The PDK used here is IHP SG13G2 with a modified .lib file: the timing, capacitance and power values were changed, while the .lef, .gds and wire RC files are unchanged. All results below are for the modified .lib, and differ from what the original PDK gives.

File: config.mk
export PLATFORM = ihp-sg13g2
export DESIGN_NAME = morph_iterate_flat
export DESIGN_NICKNAME = d
export VERILOG_FILES = /design/src/rtl/morph_iterate_if.sv /design/src/rtl/morph_iterate.sv /design/src/flat_wrapper.sv
export SDC_FILE = /design/constraint.sdc
export NUM_CORES = 1
export LEC_CHECK = 0
export CAP_MARGIN = 20
export CORE_MARGIN = 20
export CORE_UTILIZATION = 61
export CTS_BUF_LIST = sg13g2_buf_2 sg13g2_buf_4 sg13g2_buf_8
export CTS_CLUSTER_DIAMETER = 200
export DETAILED_ROUTE_END_ITERATION = 7
export DONT_BUFFER_PORTS = 1
export GPL_TIMING_DRIVEN = 0
export HOLD_SLACK_MARGIN = 0.15
export LIB_FILES = /design/modified/sg13g2_stdcell_typ_1p20V_25C.lib
export PLACE_DENSITY = 0.78
export SLEW_MARGIN = 0
export SYNTH_ARGS = -nofsm -noshare
export SYNTH_HDL_FRONTEND = slang
export SYNTH_SLANG_ARGS = --single-unit
export TNS_END_PERCENT = 10
File: constraint.sdc
create_clock -name clock -period 5.6 [get_ports clock]
set_input_delay 0.84 -clock clock [delete_from_list [all_inputs] [get_ports clock]]
set_output_delay 0.84 -clock clock [all_outputs]
set_load 0.01 [all_outputs]
File: src/rtl/morph_iterate_if.sv
// Handshake and image bus for morph_iterate. The requester drives the
// request fields; the morphology engine returns the work image together
// with busy/done status.
interface morph_iterate_if #(
    parameter int Width     = 8,
    parameter int Height    = 4,
    parameter int IterWidth = 4
);
    logic                      start;
    logic [1:0]                mode;
    logic [IterWidth-1:0]      iterations;
    logic [8:0]                mask;
    logic [Width*Height-1:0]   imageIn;
    logic [Width*Height-1:0]   imageOut;
    logic                      busy;
    logic                      done;

    modport master (
        output start, mode, iterations, mask, imageIn,
        input  imageOut, busy, done
    );

    modport slave (
        input  start, mode, iterations, mask, imageIn,
        output imageOut, busy, done
    );
endinterface

File: src/rtl/morph_iterate.sv
// Iterative 3x3 binary morphology engine. A whole-frame binary image is
// held in a work register and one dilate or erode pass is applied to the
// full frame per clock. Open and close run two phases of N passes each.
module morph_iterate #(
    parameter int Width     = 8,
    parameter int Height    = 4,
    parameter int IterWidth = 4
) (
    input  logic            clock,
    input  logic            reset,
    morph_iterate_if.slave  bus
);
    localparam int NPix = Width * Height;

    typedef enum logic [1:0] {
        IDLE  = 2'd0,
        RUN_A = 2'd1,
        RUN_B = 2'd2,
        FLUSH = 2'd3
    } state_t;

    state_t                state_r;
    state_t                state_next_s;
    logic [IterWidth-1:0]  cnt_r;
    logic [IterWidth-1:0]  cnt_next_s;
    logic [IterWidth-1:0]  n_r;
    logic [1:0]            mode_r;
    logic [8:0]            mask_r;
    logic [NPix-1:0]       image_r;
    logic [NPix-1:0]       image_next_s;
    logic                  busy_r;
    logic                  busy_next_s;
    logic                  done_r;
    logic                  done_next_s;
    logic                  latch_s;
    logic                  phase_erode_s;
    logic                  mode_two_phase_s;
    logic [NPix-1:0]       pass_s;

    // One full-frame pass. Out-of-frame neighbours read as the identity of
    // the reduction (0 for OR, 1 for AND) so frame edges never erode.
    function automatic logic [NPix-1:0] morph_pass(
        input logic [NPix-1:0] img,
        input logic [8:0]      m,
        input logic            erode
    );
        logic [NPix-1:0] res;
        logic            acc;
        logic            nb;
        int              rr;
        int              cc;
        res = '0;
        for (int r = 0; r < Height; r++) begin
            for (int c = 0; c < Width; c++) begin
                acc = erode;
                for (int dr = -1; dr <= 1; dr++) begin
                    for (int dc = -1; dc <= 1; dc++) begin
                        rr = r + dr;
                        cc = c + dc;
                        if (rr < 0 || rr >= Height || cc < 0 || cc >= Width) begin
                            nb = erode;
                        end else begin
                            nb = img[(Height-1-rr)*Width + (Width-1-cc)];
                        end
                        // mask[8] is top-left, mask[4] centre, mask[0] bottom-right
                        if (m[8 - ((dr+1)*3 + (dc+1))]) begin
                            if (erode) begin
                                acc = acc & nb;
                            end else begin
                                acc = acc | nb;
                            end
                        end else begin
                            acc = acc;
                        end
                    end
                end
                res[(Height-1-r)*Width + (Width-1-c)] = acc;
            end
        end
        return res;
    endfunction

    // Select the operator for the current phase: phase A erodes for erode
    // and open, phase B always applies the opposite operator.
    always_comb begin
        phase_erode_s    = 1'b0;
        mode_two_phase_s = 1'b0;
        case (mode_r)
            2'd0:    begin phase_erode_s = 1'b0; mode_two_phase_s = 1'b0; end
            2'd1:    begin phase_erode_s = 1'b1; mode_two_phase_s = 1'b0; end
            2'd2:    begin phase_erode_s = 1'b1; mode_two_phase_s = 1'b1; end
            2'd3:    begin phase_erode_s = 1'b0; mode_two_phase_s = 1'b1; end
            default: begin phase_erode_s = 1'b0; mode_two_phase_s = 1'b0; end
        endcase
        if (state_r == RUN_B) begin
            phase_erode_s = ~phase_erode_s;
        end else begin
            phase_erode_s = phase_erode_s;
        end
    end

    // Purely combinational pass over the current work register.
    always_comb begin
        pass_s = morph_pass(image_r, mask_r, phase_erode_s);
    end

    // Next-state and next-output logic for the pass sequencer.
    always_comb begin
        state_next_s = state_r;
        cnt_next_s   = cnt_r;
        image_next_s = image_r;
        busy_next_s  = busy_r;
        done_next_s  = 1'b0;
        latch_s      = 1'b0;
        case (state_r)
            IDLE: begin
                if (bus.start) begin
                    latch_s      = 1'b1;
                    image_next_s = bus.imageIn;
                    busy_next_s  = 1'b1;
                    cnt_next_s   = bus.iterations;
                    if (bus.iterations == {IterWidth{1'b0}}) begin
                        state_next_s = FLUSH;
                    end else begin
                        state_next_s = RUN_A;
                    end
                end else begin
                    state_next_s = IDLE;
                end
            end
            RUN_A: begin
                image_next_s = pass_s;
                if (cnt_r == IterWidth'(1)) begin
                    if (mode_two_phase_s) begin
                        cnt_next_s   = n_r;
                        state_next_s = RUN_B;
                    end else begin
                        state_next_s = IDLE;
                        done_next_s  = 1'b1;
                        busy_next_s  = 1'b0;
                    end
                end else begin
                    cnt_next_s = cnt_r - IterWidth'(1);
                end
            end
            RUN_B: begin
                image_next_s = pass_s;
                if (cnt_r == IterWidth'(1)) begin
                    state_next_s = IDLE;
                    done_next_s  = 1'b1;
                    busy_next_s  = 1'b0;
                end else begin
                    cnt_next_s = cnt_r - IterWidth'(1);
                end
            end
            FLUSH: begin
                state_next_s = IDLE;
                done_next_s  = 1'b1;
                busy_next_s  = 1'b0;
            end
            default: begin
                state_next_s = IDLE;
                busy_next_s  = 1'b0;
            end
        endcase
    end

    // State, counter, work image and status registers; reset discards any
    // partial result.
    always_ff @(posedge clock) begin
        if (reset) begin
            state_r <= IDLE;
            cnt_r   <= {IterWidth{1'b0}};
            image_r <= {NPix{1'b0}};
            busy_r  <= 1'b0;
            done_r  <= 1'b0;
        end else begin
            state_r <= state_next_s;
            cnt_r   <= cnt_next_s;
            image_r <= image_next_s;
            busy_r  <= busy_next_s;
            done_r  <= done_next_s;
        end
    end

    // Operation settings latched at start so they stay fixed for the run.
    always_ff @(posedge clock) begin
        if (reset) begin
            n_r    <= {IterWidth{1'b0}};
            mode_r <= 2'd0;
            mask_r <= 9'd0;
        end else if (latch_s) begin
            n_r    <= bus.iterations;
            mode_r <= bus.mode;
            mask_r <= bus.mask;
        end else begin
            n_r    <= n_r;
            mode_r <= mode_r;
            mask_r <= mask_r;
        end
    end

    assign bus.imageOut = image_r;
    assign bus.busy     = busy_r;
    assign bus.done     = done_r;
endmodule

File: src/flat_wrapper.sv
// flat-port wrapper written by rule: the top's interface ports become plain ports
module morph_iterate_flat 
#(
    parameter int Width     = 8,
    parameter int Height    = 4,
    parameter int IterWidth = 4
)
  (clock, reset, bus_start, bus_mode, bus_iterations, bus_mask, bus_imageIn, bus_imageOut, bus_busy, bus_done);
  morph_iterate_if #(.Width(Width), .Height(Height), .IterWidth(IterWidth)) bus_i ();
  input  logic clock;
  input  logic reset;
  input wire logic [$bits(bus_i.start)-1:0] bus_start;
  input wire logic [$bits(bus_i.mode)-1:0] bus_mode;
  input wire logic [$bits(bus_i.iterations)-1:0] bus_iterations;
  input wire logic [$bits(bus_i.mask)-1:0] bus_mask;
  input wire logic [$bits(bus_i.imageIn)-1:0] bus_imageIn;
  output wire logic [$bits(bus_i.imageOut)-1:0] bus_imageOut;
  output wire logic [$bits(bus_i.busy)-1:0] bus_busy;
  output wire logic [$bits(bus_i.done)-1:0] bus_done;
  assign bus_i.start = bus_start;
  assign bus_i.mode = bus_mode;
  assign bus_i.iterations = bus_iterations;
  assign bus_i.mask = bus_mask;
  assign bus_i.imageIn = bus_imageIn;
  assign bus_imageOut = bus_i.imageOut;
  assign bus_busy = bus_i.busy;
  assign bus_done = bus_i.done;
  morph_iterate #(.Width(Width), .Height(Height), .IterWidth(IterWidth)) u_core (.clock(clock), .reset(reset), .bus(bus_i));
endmodule
File: ihp-sg13g2_excerpts/config.mk
# Some lines of ihp-sg13g2/config.mk
# The design's config.mk overrides what is set with ?=.
export DONT_USE_CELLS += \
sg13g2_lgcp_1 \
sg13g2_sighold \
sg13g2_slgcp_1 \
sg13g2_dfrbp_2
export IO_PLACER_V ?= Metal2
export IO_PLACER_H ?= Metal3
export CORE_MARGIN ?= 17.5
export PLACE_DENSITY ?= 0.65
export MIN_ROUTING_LAYER    ?= Metal2
export MAX_ROUTING_LAYER    ?= Metal5
File: ihp-sg13g2_excerpts/tech.lef
# Some lines of ihp-sg13g2/lef/sg13g2_tech.lef
LAYER Metal2
  TYPE ROUTING ;
  DIRECTION VERTICAL ;
  PITCH 0.48 ;
  WIDTH 0.20 ;
END Metal2
LAYER Metal3
  TYPE ROUTING ;
  DIRECTION HORIZONTAL ;
  PITCH 0.42 ;
  WIDTH 0.20 ;
END Metal3
LAYER Metal4
  TYPE ROUTING ;
  DIRECTION VERTICAL ;
  PITCH 0.48 ;
  WIDTH 0.20 ;
END Metal4
LAYER Metal5
  TYPE ROUTING ;
  DIRECTION HORIZONTAL ;
  PITCH 0.42 ;
  WIDTH 0.20 ;
END Metal5
# Some lines of ihp-sg13g2/lef/sg13g2_stdcell.lef
SITE CoreSite
  CLASS CORE ;
  SIZE 0.48 BY 3.78 ;
END CoreSite
File: ihp-sg13g2_excerpts/setRC.tcl
# Some lines of ihp-sg13g2/setRC.tcl
# Resistance in kohm and capacitance in pF, per um of wire. Final timing uses extracted values instead.
set_layer_rc -layer Metal2 -resistance 2.53519E-03 -capacitance 1.69121E-04
set_layer_rc -layer Metal3 -resistance 1.54329E-03 -capacitance 1.82832E-04
set_layer_rc -layer Metal4 -resistance 6.31424E-04 -capacitance 1.66454E-04
set_layer_rc -layer Metal5 -resistance 6.84051E-04 -capacitance 8.57431E-05
set_wire_rc -signal -resistance 2.07259E-03 -capacitance 1.73072E-04
set_wire_rc -clock -resistance 2.48603E-03 -capacitance 1.44812E-04
File: ihp-sg13g2_excerpts/modified/cells.lib
/* modified .lib (not the original values) */
/* An excerpt, not the whole library; the values are the modified ones that the flow read. Cells:
   for some kinds of gate, the type with the most instances after synthesis of the first run. Some
   cells of the worst setup path after synthesis of the first run are included. Some of that path's
   arcs have their delay table, with only the index points near the path's slews and loads. Of an
   arc's conditions, only those that set its delay on the path are kept. Further tables are
   examples, with their first few index points only. Other cells, attributes and tables are omitted.
   */
/* /design/modified/sg13g2_stdcell_typ_1p20V_25C.lib (modified) */
library (sg13g2_stdcell_typ_1p20V_25C) {
  delay_model : table_lookup;
  capacitive_load_unit (1,pf);
  leakage_power_unit : "1pW";
  time_unit : "1ns";
  voltage_unit : "1V";
  input_threshold_pct_fall : 50;
  input_threshold_pct_rise : 50;
  nom_voltage : 1.2;
  output_threshold_pct_fall : 50;
  output_threshold_pct_rise : 50;
  slew_lower_threshold_pct_fall : 20;
  slew_lower_threshold_pct_rise : 20;
  slew_upper_threshold_pct_fall : 80;
  slew_upper_threshold_pct_rise : 80;
  power_lut_template (POWER_7x7ds1) {
    variable_1 : input_transition_time;
    variable_2 : total_output_net_capacitance;
  }
  lu_table_template (TIMING_DELAY_7x7ds1) {
    variable_1 : input_net_transition;
    variable_2 : total_output_net_capacitance;
  }
  power_lut_template (passive_POWER_7x1ds1) {
    variable_1 : input_transition_time;
  }
  cell (sg13g2_a221oi_1) {
    area : 14.5152;
    pin (Y) {
      direction : "output";
      function : "!((A1*A2)+(B1*B2)+C1)";
      timing () {
        related_pin : "A1";
        timing_sense : negative_unate;
        timing_type : combinational;
        when : "(A2 * B1 * !B2 * !C1)";
        cell_rise (TIMING_DELAY_7x7ds1) {
          index_1 ("0.0186, 0.0966");
          index_2 ("0.001, 0.0234");
          values ( \
            "0.121741, 0.350379", \
            "0.154056, 0.385092" \
          );
        }
      }
    }
    pin (A1) {
      direction : "input";
      capacitance : 0.00231391;
    }
    pin (A2) {
      direction : "input";
      capacitance : 0.00234193;
    }
    pin (B1) {
      direction : "input";
      capacitance : 0.00228113;
    }
    pin (B2) {
      direction : "input";
      capacitance : 0.00235606;
    }
    pin (C1) {
      direction : "input";
      capacitance : 0.0022276;
    }
  }
  cell (sg13g2_a22oi_1) {
    area : 10.8486;
    cell_leakage_power : 161.083;
    pin (Y) {
      direction : "output";
      function : "!((A1*A2)+(B1*B2))";
      internal_power () {
        related_pin : "B2";
        rise_power (POWER_7x7ds1) {
          index_1 ("0.0186, 0.0966");
          index_2 ("0.001, 0.0234");
          values ( \
            "0.00247893, 0.00271301", \
            "0.00222526, 0.0024964" \
          );
        }
      }
    }
    pin (A1) {
      direction : "input";
      capacitance : 0.00242082;
    }
    pin (A2) {
      direction : "input";
      capacitance : 0.00241464;
    }
    pin (B1) {
      direction : "input";
      capacitance : 0.00236954;
    }
    pin (B2) {
      direction : "input";
      capacitance : 0.002352;
    }
  }
  cell (sg13g2_and2_1) {
    area : 9.072;
    cell_leakage_power : 93.5748;
    pin (X) {
      direction : "output";
      function : "(A*B)";
      timing () {
        related_pin : "A";
        timing_sense : positive_unate;
        timing_type : combinational;
        cell_rise (TIMING_DELAY_7x7ds1) {
          index_1 ("0.0186, 0.0966");
          index_2 ("0.001, 0.0234, 0.039");
          values ( \
            "0.11138, 0.226938, 0.300359", \
            "0.165458, 0.282652, 0.355945" \
          );
        }
      }
    }
    pin (A) {
      direction : "input";
      capacitance : 0.00223745;
    }
    pin (B) {
      direction : "input";
      capacitance : 0.00223179;
    }
  }
  cell (sg13g2_buf_1) {
    area : 7.2576;
    cell_leakage_power : 125.761;
    pin (X) {
      direction : "output";
      function : "A";
      timing () {
        related_pin : "A";
        timing_sense : positive_unate;
        timing_type : combinational;
        cell_rise (TIMING_DELAY_7x7ds1) {
          index_1 ("0.0186, 0.0966, 0.174");
          index_2 ("0.001, 0.0234, 0.039");
          values ( \
            "0.0914497, 0.21218, 0.292359", \
            "0.152673, 0.27458, 0.35489", \
            "0.19097, 0.314233, 0.394391" \
          );
        }
        cell_fall (TIMING_DELAY_7x7ds1) {
          index_1 ("0.0186, 0.0966, 0.174");
          index_2 ("0.001, 0.0234");
          values ( \
            "0.0969649, 0.198519", \
            "0.157286, 0.26153", \
            "0.193975, 0.300774" \
          );
        }
      }
      internal_power () {
        related_pin : "A";
        rise_power (POWER_7x7ds1) {
          index_1 ("0.0186, 0.0966");
          index_2 ("0.001, 0.0234");
          values ( \
            "0.00640015, 0.00685935", \
            "0.00609622, 0.0064726" \
          );
        }
      }
    }
    pin (A) {
      direction : "input";
      capacitance : 0.00208232;
    }
  }
  cell (sg13g2_buf_2) {
    area : 9.072;
    pin (X) {
      direction : "output";
      function : "A";
      timing () {
        related_pin : "A";
        timing_sense : positive_unate;
        timing_type : combinational;
        cell_rise (TIMING_DELAY_7x7ds1) {
          index_1 ("0.0186, 0.0966");
          index_2 ("0.001, 0.0468, 0.078");
          values ( \
            "0.103166, 0.232212, 0.312739", \
            "0.172055, 0.30309, 0.38353" \
          );
        }
      }
    }
    pin (A) {
      direction : "input";
      capacitance : 0.00240972;
    }
  }
  cell (sg13g2_dfrbpq_1) {
    area : 48.9888;
    cell_leakage_power : 684.091;
    pin (Q) {
      direction : "output";
      function : "IQ";
      timing () {
        related_pin : "CLK";
        timing_sense : non_unate;
        timing_type : rising_edge;
        cell_rise (TIMING_DELAY_7x7ds1) {
          index_1 ("0.0186, 0.0966");
          index_2 ("0.001, 0.0234, 0.039");
          values ( \
            "0.161001, 0.228203, 0.272818", \
            "0.199699, 0.267493, 0.312228" \
          );
        }
      }
    }
    pin (CLK) {
      direction : "input";
      capacitance : 0.00240962;
      internal_power () {
        rise_power (passive_POWER_7x1ds1) {
          index_1 ("0.0186, 0.0966");
          values ( \
            "0.0117096, 0.0113001" \
          );
        }
      }
    }
    pin (D) {
      direction : "input";
      capacitance : 0.00123507;
    }
    pin (RESET_B) {
      direction : "input";
      capacitance : 0.00442539;
    }
    ff (IQ,IQN) {
      clear : "RESET_B'";
      clocked_on : "CLK";
      next_state : "D";
    }
  }
  cell (sg13g2_inv_1) {
    area : 5.4432;
    cell_leakage_power : 59.853;
    pin (Y) {
      direction : "output";
      function : "!(A)";
      timing () {
        related_pin : "A";
        timing_sense : negative_unate;
        timing_type : combinational;
        cell_rise (TIMING_DELAY_7x7ds1) {
          index_1 ("0.0186, 0.0966, 0.174");
          index_2 ("0.001, 0.0234");
          values ( \
            "0.0226212, 0.0933866", \
            "0.0438167, 0.140117", \
            "0.0544052, 0.177133" \
          );
        }
      }
    }
    pin (A) {
      direction : "input";
      capacitance : 0.00275275;
    }
  }
  cell (sg13g2_mux2_1) {
    area : 18.144;
    cell_leakage_power : 204.461;
    pin (X) {
      direction : "output";
      function : "(!S*A0)+(S*A1)";
      timing () {
        related_pin : "A0";
        timing_sense : positive_unate;
        timing_type : combinational;
        cell_rise (TIMING_DELAY_7x7ds1) {
          index_1 ("0.0186, 0.0966");
          index_2 ("0.001, 0.0234");
          values ( \
            "0.108867, 0.206182", \
            "0.157805, 0.255578" \
          );
        }
      }
    }
    pin (A0) {
      direction : "input";
      capacitance : 0.00216883;
    }
    pin (A1) {
      direction : "input";
      capacitance : 0.00225;
    }
    pin (S) {
      direction : "input";
      capacitance : 0.00393924;
    }
  }
  cell (sg13g2_nand2_1) {
    area : 7.2576;
    cell_leakage_power : 68.2463;
    pin (Y) {
      direction : "output";
      function : "!(A*B)";
      timing () {
        related_pin : "B";
        timing_sense : negative_unate;
        timing_type : combinational;
        cell_fall (TIMING_DELAY_7x7ds1) {
          index_1 ("0.0966, 0.174, 0.3294");
          index_2 ("0.001, 0.0234");
          values ( \
            "0.0787966, 0.217879", \
            "0.097642, 0.259194", \
            "0.12188, 0.326814" \
          );
        }
      }
    }
    pin (A) {
      direction : "input";
      capacitance : 0.00196243;
    }
    pin (B) {
      direction : "input";
      capacitance : 0.00202512;
    }
  }
  cell (sg13g2_nor2_1) {
    area : 7.2576;
    cell_leakage_power : 70.485;
    pin (Y) {
      direction : "output";
      function : "!(A+B)";
      timing () {
        related_pin : "A";
        timing_sense : negative_unate;
        timing_type : combinational;
        cell_rise (TIMING_DELAY_7x7ds1) {
          index_1 ("0.0186, 0.0966, 0.174");
          index_2 ("0.001, 0.0234, 0.039");
          values ( \
            "0.0553712, 0.22825, 0.346759", \
            "0.086606, 0.269333, 0.38824", \
            "0.103578, 0.305179, 0.425602" \
          );
        }
      }
    }
    pin (A) {
      direction : "input";
      capacitance : 0.00304068;
    }
    pin (B) {
      direction : "input";
      capacitance : 0.00291906;
    }
  }
  cell (sg13g2_o21ai_1) {
    area : 9.072;
    cell_leakage_power : 148.169;
    pin (Y) {
      direction : "output";
      function : "!((A1+A2)*B1)";
      timing () {
        related_pin : "A1";
        timing_sense : negative_unate;
        timing_type : combinational;
        cell_rise (TIMING_DELAY_7x7ds1) {
          index_1 ("0.0966, 0.174, 0.3294");
          index_2 ("0.001, 0.0234, 0.039");
          values ( \
            "0.0943948, 0.253472, 0.360035", \
            "0.112745, 0.280927, 0.387881", \
            "0.138778, 0.331176, 0.44262" \
          );
        }
      }
    }
    pin (A1) {
      direction : "input";
      capacitance : 0.0023938;
    }
    pin (A2) {
      direction : "input";
      capacitance : 0.00237183;
    }
    pin (B1) {
      direction : "input";
      capacitance : 0.00227884;
    }
  }
  cell (sg13g2_or2_1) {
    area : 9.072;
    cell_leakage_power : 139.023;
    pin (X) {
      direction : "output";
      function : "(A+B)";
      timing () {
        related_pin : "A";
        timing_sense : positive_unate;
        timing_type : combinational;
        cell_rise (TIMING_DELAY_7x7ds1) {
          index_1 ("0.0186, 0.0966, 0.174");
          index_2 ("0.001, 0.0234, 0.039");
          values ( \
            "0.057494, 0.124788, 0.169089", \
            "0.095401, 0.163229, 0.207584", \
            "0.119847, 0.188561, 0.232875" \
          );
        }
      }
    }
    pin (A) {
      direction : "input";
      capacitance : 0.0021725;
    }
    pin (B) {
      direction : "input";
      capacitance : 0.00202147;
    }
  }
  cell (sg13g2_tiehi) {
    area : 7.2576;
    cell_leakage_power : 66.1954;
    pin (L_HI) {
      direction : "output";
      function : "1";
    }
  }
  cell (sg13g2_xnor2_1) {
    area : 14.5152;
    cell_leakage_power : 204.505;
    pin (Y) {
      direction : "output";
      function : "!(A^B)";
      timing () {
        related_pin : "A";
        timing_sense : non_unate;
        timing_type : combinational;
        cell_rise (TIMING_DELAY_7x7ds1) {
          index_1 ("0.0186, 0.0966, 0.174");
          index_2 ("0.001, 0.0234, 0.039");
          values ( \
            "0.097369, 0.333683, 0.494661", \
            "0.146669, 0.391264, 0.552893", \
            "0.177294, 0.440997, 0.604023" \
          );
        }
      }
    }
    pin (A) {
      direction : "input";
      capacitance : 0.00489096;
    }
    pin (B) {
      direction : "input";
      capacitance : 0.00442683;
    }
  }
}
# results with the modified .lib
# The excerpt's cells in the synthesized netlist of the first run
[synth_cell_usage]
columns = ["cell", "count", "area_um2"]
rows = [
  ["a22oi_1", 196, 2126.3],
  ["buf_1", 109, 791.1],
  ["nand2_1", 95, 689.5],
  ["o21ai_1", 61, 553.4],
  ["dfrbpq_1", 55, 2694.4],
  ["inv_1", 47, 255.8],
  ["nor2_1", 46, 333.8],
  ["a221oi_1", 34, 493.5],
  ["buf_2", 15, 136.1],
  ["and2_1", 12, 108.9],
  ["or2_1", 4, 36.3],
  ["xnor2_1", 3, 43.5],
  ["mux2_1", 2, 36.3],
  ["tiehi", 1, 7.3],
  ["types not in the excerpt (21)", 230, 2411.3],
  ["all cells", 910, 10717.5],
]

# Cell delays on the worst setup path before layout of the first run
# Ideal clock, no wire load.
[synth_path_start]
kind = "input to register"
input_arrival_ns = 0.8400
[synth_path_arcs]
columns = ["cell", "pins", "edges", "input_transition_ns", "load_cap_pF", "cell_delay_ns", "t_out_ns"]
rows = [
  ["buf_1", "A to X", "fall to fall", 0.0000, 0.0215, 0.1751, 1.0151],
  ["o21ai_1", "A1 to Y", "fall to rise", 0.1365, 0.0024, 0.1145, 1.1296],
  ["buf_2", "A to X", "rise to rise", 0.0713, 0.0178, 0.1976, 1.3271],
  ["buf_1", "A to X", "rise to rise", 0.0908, 0.0233, 0.2692, 1.5963],
  ["nand2_1", "B to Y", "rise to fall", 0.1904, 0.0023, 0.1101, 1.7064],
  ["a221oi_1", "A1 to Y", "fall to rise", 0.0679, 0.0012, 0.1445, 1.8509],
]
[synth_capture]
arrival_ns = 1.8509
t_required_ns = 5.4538
path_slack_ns = 3.6029

# results with the modified .lib
==> flow_metrics.py, run 1 <==
metrics = {
    "run_status": {
        "status": "finished clean",
    },
    "clock_network": {
        "cts.sinks": 55,
        "cts_inserted_buffers": 9,
        "cts-root-buf": "buf_4",
        "postCtsHoldBufs": 0,
        "insertion_delay_ns": 0.51,
        "clockBufferDepth": 2,
        "cts_setup_buffers": 0,
        "cts_max_level": 3,
        "cts_resized": 0,
        "cts.clk_slew.worst_paths_ns": 0.10,
        "cts_tree": "done",
    },
    "timing": {
        "fmax_mhz": 277,
        "tns_ns": 0,
        "drv_slew": 0,
        "finalSetupViolCount": 0,
        "fin_crit_sh_pct": 64.5,
        "fin_ws_ns": 1.99,
        "tightest_slew_ns": 0.534,
        "finalHoldViolCount": 0,
        "grt_setup_unrepaired": "no",
        "final.setup_skew_ns": 0.0402,
        "fin_crit_ns": 3.61,
        "drv_fanout": 0,
        "slew_headroom_pct": 78.7,
    },
    "yosys": {
        "netlist.area_leader.share_pct": 25.1,
        "synth.area.top_cells": "dfrbpq_1, a22oi_1, a21oi_1, buf_1, nand2_1",
        "synth_area_um2": 10700,
        "yosys.area_share.xor_xnor_pct": 0.677,
        "synth_cell_types": 35,
        "synth_cells": 910,
        "synthSimpleGateAreaFrac_pct": 21.1,
        "muxShareOfSynthArea_pct": 0.339,
        "synth_compound_area_share_pct": 39.4,
        "avgSynthCellArea_um2": 11.8,
        "ys_ff_latch": 55,
        "synth_comb_area_leader": "compound AO/OA/AOI/OAI gates",
        "synth_largest_area_cell": "dfrbpq_1",
        "synth_seq_area_share_pct": 25.1,
        "yosysWarnings": 1,
    },
    "worst_setup_path": {
        "cpPeakStageDelay_ns": 0.40,
        "slowest_stage": "buf_1",
        "arrival_ns": 3.98,
        "path_cells": "xnor2_1, buf_8, buf_1, xor2_1, buf_8, buf_1, and2_2, buf_8, buf_1, a221oi_1, nand2b_1, a21o_1",
        "crit_type": "flip-flop to flip-flop",
        "start_kind": "flip-flop",
        "r2r_end": "u_core.bus.imageOut[22]",
        "r2r_cells": 12,
        "critPathMaxFanout": 8,
        "crit_required_ns": 5.97,
        "end_kind": "flip-flop",
        "rrSetupSlack_ns": 1.99,
        "timing.rr.start": "u_core.mode_r[1]",
    },
    "global_route": {
        "grt_first_pass_wirelength_um": 58600,
        "antenna_found_initial": 0,
        "grt_pass1_vias": 8015,
        "grt_overflow": 0,
        "grt_max_degree": 9,
        "track_usage_pct": 18.1,
    },
    "placed_design": {
        "io_buffer_count": 0,
        "routabilityCongestion": 0.641,
        "dp_slack_ns": 2.07,
        "dp_hpwl_um": 32700,
    },
    "job": {
        "cap_viol_max_count": 0,
    },
    "drt": {
        "routed_via_density": 8.26,
        "wl_per_cell_um": 37.7,
        "drt_pre_antenna_iters": 6,
        "postRouteAntennaNets": 0,
        "vias": 8908,
        "drt_iter0_drc": 1489,
        "wl_um": 40600,
        "drc": 0,
    },
    "hold_path": {
        "worstHoldPathType": "flip-flop to flip-flop",
        "min_path_cells": 2,
        "hold_end": "u_core.n_r[3]",
        "min-delay-start": "u_core.n_r[3]",
    },
    "finish": {
        "fillers": 892,
        "area_growth_pct": 12.1,
        "layout_commonest_cell": "buf_1",
        "nNetsFinal": 1130,
        "antennaDiodeCount": 0,
        "layout-drive-gt1-share_pct": 4.36,
        "layout_common_cells": "buf_1, a22oi_1, nand2_1",
    },
    "floorplanning": {
        "coreArea_um2": 17000,
        "die_h_um": 173,
        "die_area_um2": 29800,
        "io_pins": 84,
        "rows": 34,
        "start_util_pct": 63.2,
        "die_w_um": 173,
        "n_tap_cell": 0,
    },
    "power": {
        "peakVddDrop_mv": 1.90,
        "p_per_area_nw_per_um2": 102,
        "p_leak_nw": 406,
    },
}
==> final cells by class <==
| class | count | area, µm² | area share (%) |
|---|---|---|---|
| Buffer | 134 | 1170 | 9.71 |
| Clock buffer | 10 | 140 | 1.16 |
| Inverter | 47 | 256 | 2.13 |
| Multi-Input combinational cell | 673 | 6600 | 54.9 |
| Sequential cell | 55 | 2690 | 22.4 |
| Tie cell | 55 | 399 | 3.32 |
| Timing Repair Buffer | 105 | 762 | 6.34 |
==> sequential cells by signal, indices dropped and copies added, names as in the netlist <==
register             cells
u_core.mode_r            2
u_core.cnt_r             4
u_core.n_r               4
u_core.mask_r            9
u_core.bus.imageOut     32
u_core.bus.done          1
u_core.state_r           2
u_core.bus.busy          1
==> worst max-delay path: cells and delay by family, from the launching register on <==
kind,cells,cell delay (ns)
compound gates,2,0.37
xor+xnor,2,0.60
buf+inv,6,1.75
flops,1,0.26
simple gates,2,0.50
==> logic make-up (layout without fill, tap and decap cells) <==
group | Yosys count | in the layout
XOR/XNOR | 5 | 5
buffers and inverters | 181 | 296
flip-flops | 55 | 55
other | 1 | 55
multiplexers | 2 | 2
AND/OR/NAND/NOR | 267 | 267
AO/OA/AOI/OAI | 399 | 399
==> per-layer routing <==
metal   track usage [%]  wire [µm]
Metal5             1.76       2650
Metal4             6.78       8430
Metal3             26.5      15400
Metal2             39.3      14100
==> synth_stat cells, drive strengths merged <==
cell type    n
and3         1
nor2b       12
or2          4
xnor2        3
nand4       14
or3          1
nor4         2
xor2         2
nor3        20
o21ai       61
nor2        46
inv         47
and2        13
mux2         2
buf        134
a22oi      196
nand2b      26
nand3b       1
nand2       96
dfrbpq      55
a21o        16
nand3       31
a21oi       92
tiehi        1
a221oi      34
==> metrics by stage <==
step | hold WS, ns | utilization (%) | cells | total power, mW | instance area [µm²]
6_report | 0.350 | 70.8 | 1079 | 1.22 | 12000
2_1_floorplan | 0.291 | - | 964 | 0.885 | 11100
4_1_cts | 0.348 | 70.8 | 1079 | 1.19 | 12000
3_5_place_dp | 0.320 | 70.0 | 1069 | 1.05 | 11900
5_1_grt | 0.370 | 70.8 | 1079 | 1.26 | 12000
3_3_place_gp | 0.311 | 65.5 | 964 | 0.997 | 11100
==> worst max-delay path by stage <==
stage / from / end / slack [ns]
2_1_floorplan: bus_start / u_core.bus.imageOut[1] / 3.60
3_3_place_gp: bus_start / u_core.bus.imageOut[30] / 2.93
3_5_place_dp: u_core.mode_r[1] / u_core.bus.imageOut[22] / 2.07
4_1_cts: u_core.mode_r[1] / u_core.bus.imageOut[22] / 2.03
5_1_grt: u_core.mode_r[1] / u_core.bus.imageOut[22] / 1.84
6_report: u_core.mode_r[1] / u_core.bus.imageOut[22] / 1.99
==> power by group <==
part | total, mW | internal [mW] | switching [mW]
Sequential | 0.626 | 0.603 | 0.0227
Clock | 0.163 | 0.0699 | 0.0933
Combinational | 0.434 | 0.150 | 0.284
Total | 1.22 | 0.823 | 0.400
No activity file was read; power rests on OpenSTA's default activity.
==> run 2, diff against run 1 <==
--- a/config.mk
+++ b/config.mk
@@ -7,7 +7,7 @@
 export LEC_CHECK = 0
 export CAP_MARGIN = 20
 export CORE_MARGIN = 20
-export CORE_UTILIZATION = 61
+export CORE_UTILIZATION = 60
 export CTS_BUF_LIST = sg13g2_buf_2 sg13g2_buf_4 sg13g2_buf_8
 export CTS_CLUSTER_DIAMETER = 200
 export DETAILED_ROUTE_END_ITERATION = 7
@@ -15,7 +15,7 @@
 export GPL_TIMING_DRIVEN = 0
 export HOLD_SLACK_MARGIN = 0.15
 export LIB_FILES = /design/modified/sg13g2_stdcell_typ_1p20V_25C.lib
-export PLACE_DENSITY = 0.78
+export PLACE_DENSITY = 0.8
 export SLEW_MARGIN = 0
 export SYNTH_ARGS = -nofsm -noshare
 export SYNTH_HDL_FRONTEND = slang
==> constraint.sdc (replaced) <==
create_clock -name clock -period 2.9 [get_ports clock]
set_input_delay 0.435 -clock clock [delete_from_list [all_inputs] [get_ports clock]]
set_output_delay 0.435 -clock clock [all_outputs]
set_load 0.01 [all_outputs]
# results with the modified .lib
==> run 2 against run 1 <==
  * The run now ends with negative setup slack unresolved
  * Sequential cell count unchanged
  * Routed wire length is 0.43% higher
  * Sequential share of layout area decreased by 0.79 points
  * Utilization is 1.8 points higher
  * Clock power rose by 91%
  * Non-clock buffer count rose by 25
  * Worst hold slack worse by 0.17 ns
  * Final cell count rose by 2.3%
  * Highest routed layer unchanged
  * Die area increased by 1.3%
  * First-iteration DRC count rose by 11%
==> flow_metrics.py, run 2 (same netlist as run 1, synthesis figures left out) <==
metrics = {
    "finish": {
        "fillers": 864,
        "layout_commonest_cell": "buf_1",
        "nNetsFinal": 1155,
        "antennaDiodeCount": 0,
        "layout-drive-gt1-share_pct": 4.89,
        "layout_common_cells": "buf_1, a22oi_1, nand2_1",
        "fin_area_um2": 12500,
        "area_growth_pct": 16.2,
        "largest_reg_flops": 32,
        "final_util_pct": 72.6,
    },
    "clock_network": {
        "insertion_delay_ns": 0.52,
        "cts_inserted_buffers": 9,
        "cts.sinks": 55,
        "cts-root-buf": "buf_4",
        "cts.clk_slew.worst_paths_ns": 0.12,
        "clockBufferDepth": 2,
        "cts_tree": "done",
        "cts_max_level": 3,
    },
    "global_route": {
        "track_usage_pct": 17.6,
        "grt_overflow": 0,
        "grt_max_degree": 9,
        "antenna_found_initial": 0,
        "grt_pass1_vias": 8330,
        "grt_first_pass_wirelength_um": 60000,
    },
    "power": {
        "power_switching_mw": 0.774,
        "power_frac_clock_pct": 13.0,
        "peakVddDrop_mv": 5.77,
        "switching_share_pct": 32.4,
        "intPower_mw": 1.61,
        "p_comb_share_pct": 36.3,
        "seq_power_share_pct": 50.6,
        "p_per_area_nw_per_um2": 192,
        "p_leak_nw": 401,
    },
    "timing": {
        "fin_ws_ns": -0.0377,
        "drv_fanout": 0,
        "grt_setup_unrepaired": "no",
        "hold-worst-slack_ns": 0.178,
        "finalSetupViolCount": 1,
        "fin_crit_sh_pct": 101,
        "finalHoldViolCount": 0,
        "final.setup_skew_ns": 0.0380,
        "fmax_mhz": 340,
        "slew_headroom_pct": 77.4,
        "drv_slew": 0,
        "tightest_slew_ns": 0.566,
        "tns_ns": -0.0377,
        "fin_crit_ns": 2.94,
    },
    "worst_setup_path": {
        "critPathMaxFanout": 8,
        "path_cells": "buf_1, buf_1, buf_1, buf_1, buf_1, nand2_1, nand3_1, a221oi_1, o21ai_1",
        "end_kind": "flip-flop",
        "cp.depth": 9,
        "crit_start": "u_core.mask_r[4]",
        "r2r_end": "u_core.bus.imageOut[29]",
        "endpoint": "u_core.bus.imageOut[29]",
        "crit_type": "flip-flop to flip-flop",
        "crit_required_ns": 3.27,
        "start_kind": "flip-flop",
        "critical_path_buf_inv_count": 5,
        "cpPeakStageDelay_ns": 0.51,
        "arrival_ns": 3.30,
        "timing.rr.start": "u_core.mask_r[4]",
        "r2r_cells": 9,
        "rrSetupSlack_ns": -0.04,
        "slowest_stage": "buf_1",
        "path_delay_family": "buffers and inverters",
        "path_common_cell": "buf_1",
    },
    "drt": {
        "vias": 9073,
        "wl_per_cell_um": 37.0,
        "drc": 0,
        "drt_pre_antenna_iters": 6,
        "drt_iter0_drc": 1649,
        "routed_via_density": 8.22,
        "postRouteAntennaNets": 0,
        "wl_um": 40800,
    },
    "floorplanning": {
        "die_area_um2": 30200,
        "coreArea_um2": 17100,
        "die_w_um": 174,
        "n_tap_cell": 0,
        "start_util_pct": 62.5,
        "rows": 34,
        "die_h_um": 174,
        "io_pins": 84,
    },
    "placed_design": {
        "dpl_cell_area_um2": 11900,
        "io_buffer_count": 0,
        "dp_hpwl_um": 32200,
        "routabilityCongestion": 0.656,
        "dp_slack_ns": -0.582,
    },
    "run_status": {
        "status": "finished, violations left",
        "violations": "negative setup slack",
    },
    "hold_path": {
        "min_path_cells": 4,
        "worstHoldPathType": "input port to flip-flop",
    },
    "job": {
        "cap_viol_max_count": 0,
    },
}
-- run 2: cell count changes in the layout (fill, tap and decap cells not counted), sizes merged --
cell	previous run	this run
dlygate4sd3	0	25
-- run 2: power by group through the flow --
stage	clock network, mW	logic [mW]	registers, mW
after floorplan	0	0.486	1.22
final	0.312	0.867	1.21
after detailed placement	0	0.777	1.24
after global routing	0.339	0.906	1.22
after CTS	0.322	0.806	1.21
after global placement	0	0.683	1.24
-- run 2: worst min-delay path by stage --
stage                          from                 endpoint  slack [ns]
finish              bus_imageIn[27]  u_core.bus.imageOut[27]        0.18
global route        bus_imageIn[27]  u_core.bus.imageOut[27]        0.16
CTS                 bus_imageIn[27]  u_core.bus.imageOut[27]        0.15
detailed placement    u_core.n_r[0]            u_core.n_r[0]        0.32
global placement      u_core.n_r[0]            u_core.n_r[0]        0.31
floorplan             u_core.n_r[3]            u_core.n_r[3]        0.29
-- run 2: through the flow --
| step | power [mW] | cells |
|---|---|---|
| 3_3_place_gp | 1.92 | 964 |
| 5_1_grt | 2.46 | 1104 |
| 6_report | 2.39 | 1104 |
| 4_1_cts | 2.34 | 1101 |
| 3_5_place_dp | 2.02 | 1069 |
| 2_1_floorplan | 1.71 | 964 |
-- run 2: area by class of cell --
| cell class | instances | area, µm² | area share [%] |
|---|---|---|---|
| Clock buffer | 10 | 140 | 1.12 |
| Sequential cell | 55 | 2690 | 21.6 |
| Inverter | 47 | 256 | 2.05 |
| Multi-Input combinational cell | 673 | 6600 | 53.0 |
| Tie cell | 55 | 399 | 3.20 |
| Buffer | 133 | 1140 | 9.18 |
| Timing Repair Buffer | 131 | 1220 | 9.80 |
-- run 2: what timing repair did --
action / 4_1_cts / 5_1_grt
endpoints found under the hold margin: 22 / 3
pin swaps: 1 / 1
setup buffers: 0 / 1
hold buffers: 22 / 3
resized for setup: 9 / 4
endpoints found under the setup margin: 23 / 25
-- run 2: layer usage --
metal,vias to the layer above,wire [µm],global-route usage [%]
Metal1,3726,-,-
Metal2,3736,14000,38.0
Metal3,1211,15300,25.6
Metal4,400,8470,6.95
Metal5,-,3020,1.98
-- run 2: worst register-to-register path: cells and delay by family, from the launching register on --
| kind | cells | stage delay (ns) |
|---|---|---|
| buffers and inverters | 5 | 2.09 |
| AND/OR/NAND/NOR | 2 | 0.29 |
| AO/OA/AOI/OAI | 2 | 0.22 |
| flip-flops | 1 | 0.21 |
==> run 3, diff against run 2 <==
--- a/config.mk
+++ b/config.mk
@@ -7,7 +7,7 @@
 export LEC_CHECK = 0
 export CAP_MARGIN = 20
 export CORE_MARGIN = 20
-export CORE_UTILIZATION = 60
+export CORE_UTILIZATION = 35
 export CTS_BUF_LIST = sg13g2_buf_2 sg13g2_buf_4 sg13g2_buf_8
 export CTS_CLUSTER_DIAMETER = 200
 export DETAILED_ROUTE_END_ITERATION = 7
@@ -15,7 +15,7 @@
 export GPL_TIMING_DRIVEN = 0
 export HOLD_SLACK_MARGIN = 0.15
 export LIB_FILES = /design/modified/sg13g2_stdcell_typ_1p20V_25C.lib
-export PLACE_DENSITY = 0.8
+export PLACE_DENSITY = 0.51
 export SLEW_MARGIN = 0
 export SYNTH_ARGS = -nofsm -noshare
 export SYNTH_HDL_FRONTEND = slang
# results with the modified .lib
==> run 3 against run 2 <==
  * The run now ends clean
  * Cell area is 1.1% lower
  * First-iteration DRC count is 39% lower
  * Maximum frequency is 5.6% higher
  * Die area is 53% higher
  * Clock skew is 0.0083 ns lower
  * Routed wire length is 10% higher
  * Count of clock-buffer cells in the layout stayed put
  * Largest power group unchanged
  * Highest routed layer unchanged
==> flow_metrics.py, run 3 (same netlist as run 1, synthesis figures left out) <==
metrics = {
    "run_status": {
        "status": "finished clean",
    },
    "finish": {
        "layout_commonest_cell": "buf_1",
        "stdcell_count": 1088,
        "layout-drive-gt1-share_pct": 5.42,
        "area_growth_pct": 14.9,
        "nNetsFinal": 1139,
        "layout_common_cells": "buf_1, a22oi_1, nand2_1",
        "antennaDiodeCount": 0,
        "fin_area_um2": 12300,
        "largest_reg_flops": 32,
        "final_util_pct": 41.4,
    },
    "global_route": {
        "grt_pass1_vias": 8172,
        "antenna_found_initial": 0,
        "track_usage_pct": 12.8,
        "grt_overflow": 0,
        "grt_max_degree": 9,
        "grt_first_pass_wirelength_um": 63800,
    },
    "worst_setup_path": {
        "path_common_cell": "buf_1",
        "cpPeakStageDelay_ns": 0.48,
        "path_cells": "buf_1, buf_1, buf_1, buf_1, buf_1, nand2b_1, a22oi_1, o21ai_1, nand2_1",
        "end_kind": "flip-flop",
        "crit_required_ns": 3.14,
        "crit_type": "flip-flop to flip-flop",
        "critPathMaxFanout": 8,
        "start_kind": "flip-flop",
        "arrival_ns": 3.02,
        "slowest_stage": "buf_1",
    },
    "timing": {
        "slew_headroom_pct": 76.9,
        "finalHoldViolCount": 0,
        "tightest_slew_ns": 0.580,
        "drv_fanout": 0,
        "final.setup_skew_ns": 0.0297,
        "fin_crit_ns": 2.78,
        "finalSetupViolCount": 0,
        "grt_setup_unrepaired": "no",
        "fin_ws_ns": 0.119,
        "fmax_mhz": 360,
        "fin_crit_sh_pct": 95.9,
        "drv_slew": 0,
    },
    "placed_design": {
        "dp_hpwl_um": 36200,
        "post-place-cells": 1069,
        "io_buffer_count": 0,
        "dp_slack_ns": -0.740,
        "routabilityCongestion": 0.571,
        "dpl_cell_area_um2": 11900,
    },
    "floorplanning": {
        "rows": 45,
        "die_h_um": 215,
        "die_area_um2": 46200,
        "die_w_um": 215,
        "io_pins": 84,
        "n_tap_cell": 0,
        "coreArea_um2": 29700,
        "start_util_pct": 36.1,
    },
    "clock_network": {
        "cts_tree": "done",
        "cts_inserted_buffers": 9,
        "cts-root-buf": "buf_8",
        "insertion_delay_ns": 0.40,
        "cts.sinks": 55,
        "cts_max_level": 3,
        "clockBufferDepth": 2,
        "cts.clk_slew.worst_paths_ns": 0.09,
    },
    "drt": {
        "routed_via_density": 7.61,
        "drt_iter0_drc": 1006,
        "drc": 0,
        "postRouteAntennaNets": 0,
        "drt_pre_antenna_iters": 7,
        "wl_metal4_um": 6540,
        "wl_per_cell_um": 41.3,
        "vias": 8281,
        "wl_metal3_um": 19700,
        "wl_metal2_um": 16800,
        "wl_um": 44900,
    },
    "power": {
        "p_per_area_nw_per_um2": 208,
        "p_leak_nw": 1280,
        "peakVddDrop_mv": 8.59,
    },
    "job": {
        "cap_viol_max_count": 0,
    },
    "hold_path": {
        "worstHoldPathType": "input port to flip-flop",
    },
}
-- run 3: cell types whose count changed in the layout (fill, tap and decap cells not counted), moves of 2 or more --
cell and change:
buf_1 -2, buf_4 -8, dlygate4sd3_1 -17, buf_8 +11
-- run 3: cell type report --
type | count | area, µm²
Buffer | 134 | 1170
Clock buffer | 10 | 221
Fill cell | 1980 | 17400
Inverter | 47 | 256
Multi-Input combinational cell | 673 | 6610
Sequential cell | 55 | 2700
Tie cell | 55 | 399
Timing Repair Buffer | 114 | 962
-- run 3: path summary, 6_finish.rpt --
check,endpoint,from,slack [ns],cells after the start
min,u_core.mask_r[1],bus_mask[1],0.18,2
max reg2reg,u_core.bus.imageOut[30],u_core.mask_r[5],0.12,9
max,u_core.bus.imageOut[30],u_core.mask_r[5],0.12,9
min reg2reg,u_core.n_r[3],u_core.n_r[3],0.33,2
-- run 3: per-layer routing --
metal   track usage [%]  up-vias  part of all wire (%)
Metal1                -     3692                     -
Metal2             26.7     3666                    37
Metal3             21.2      746                    44
Metal4             2.92      177                    15
Metal5             1.24        -                   4.2
-- run 3: critical path: cells and delay by family (launching register included) --
kind            cells  cell delay (ns)
compound gates      2             0.24
buf+inv             5             1.78
flops               1             0.20
simple gates        2             0.40
-- run 3: power by group --
group | switching [mW] | internal, mW | total, mW
clock network | 0.210 | 0.261 | 0.473
registers | 0.0455 | 1.17 | 1.22
logic | 0.557 | 0.307 | 0.864
total | 0.813 | 1.74 | 2.56
-- run 3: repair_timing --
action | in CTS | in global routing
cloned | 0 | 0
endpoints found under the hold margin | 3 | 5
setup endpoints to repair | 30 | 21
hold buffers | 3 | 5
setup buffers | 1 | 0
pin swaps | 2 | 0
gates resized for setup | 15 | 5
-- run 3: through the flow --
step / setup TNS [ns] / total power, mW / hold WS (ns)
detailed placement: -16.23 / 2.05 / 0.312
global placement: 0 / 1.99 / 0.309
floorplan: 0 / 1.71 / 0.291
finish: 0 / 2.56 / 0.179
CTS: 0 / 2.53 / 0.150
global route: 0 / 2.67 / 0.151
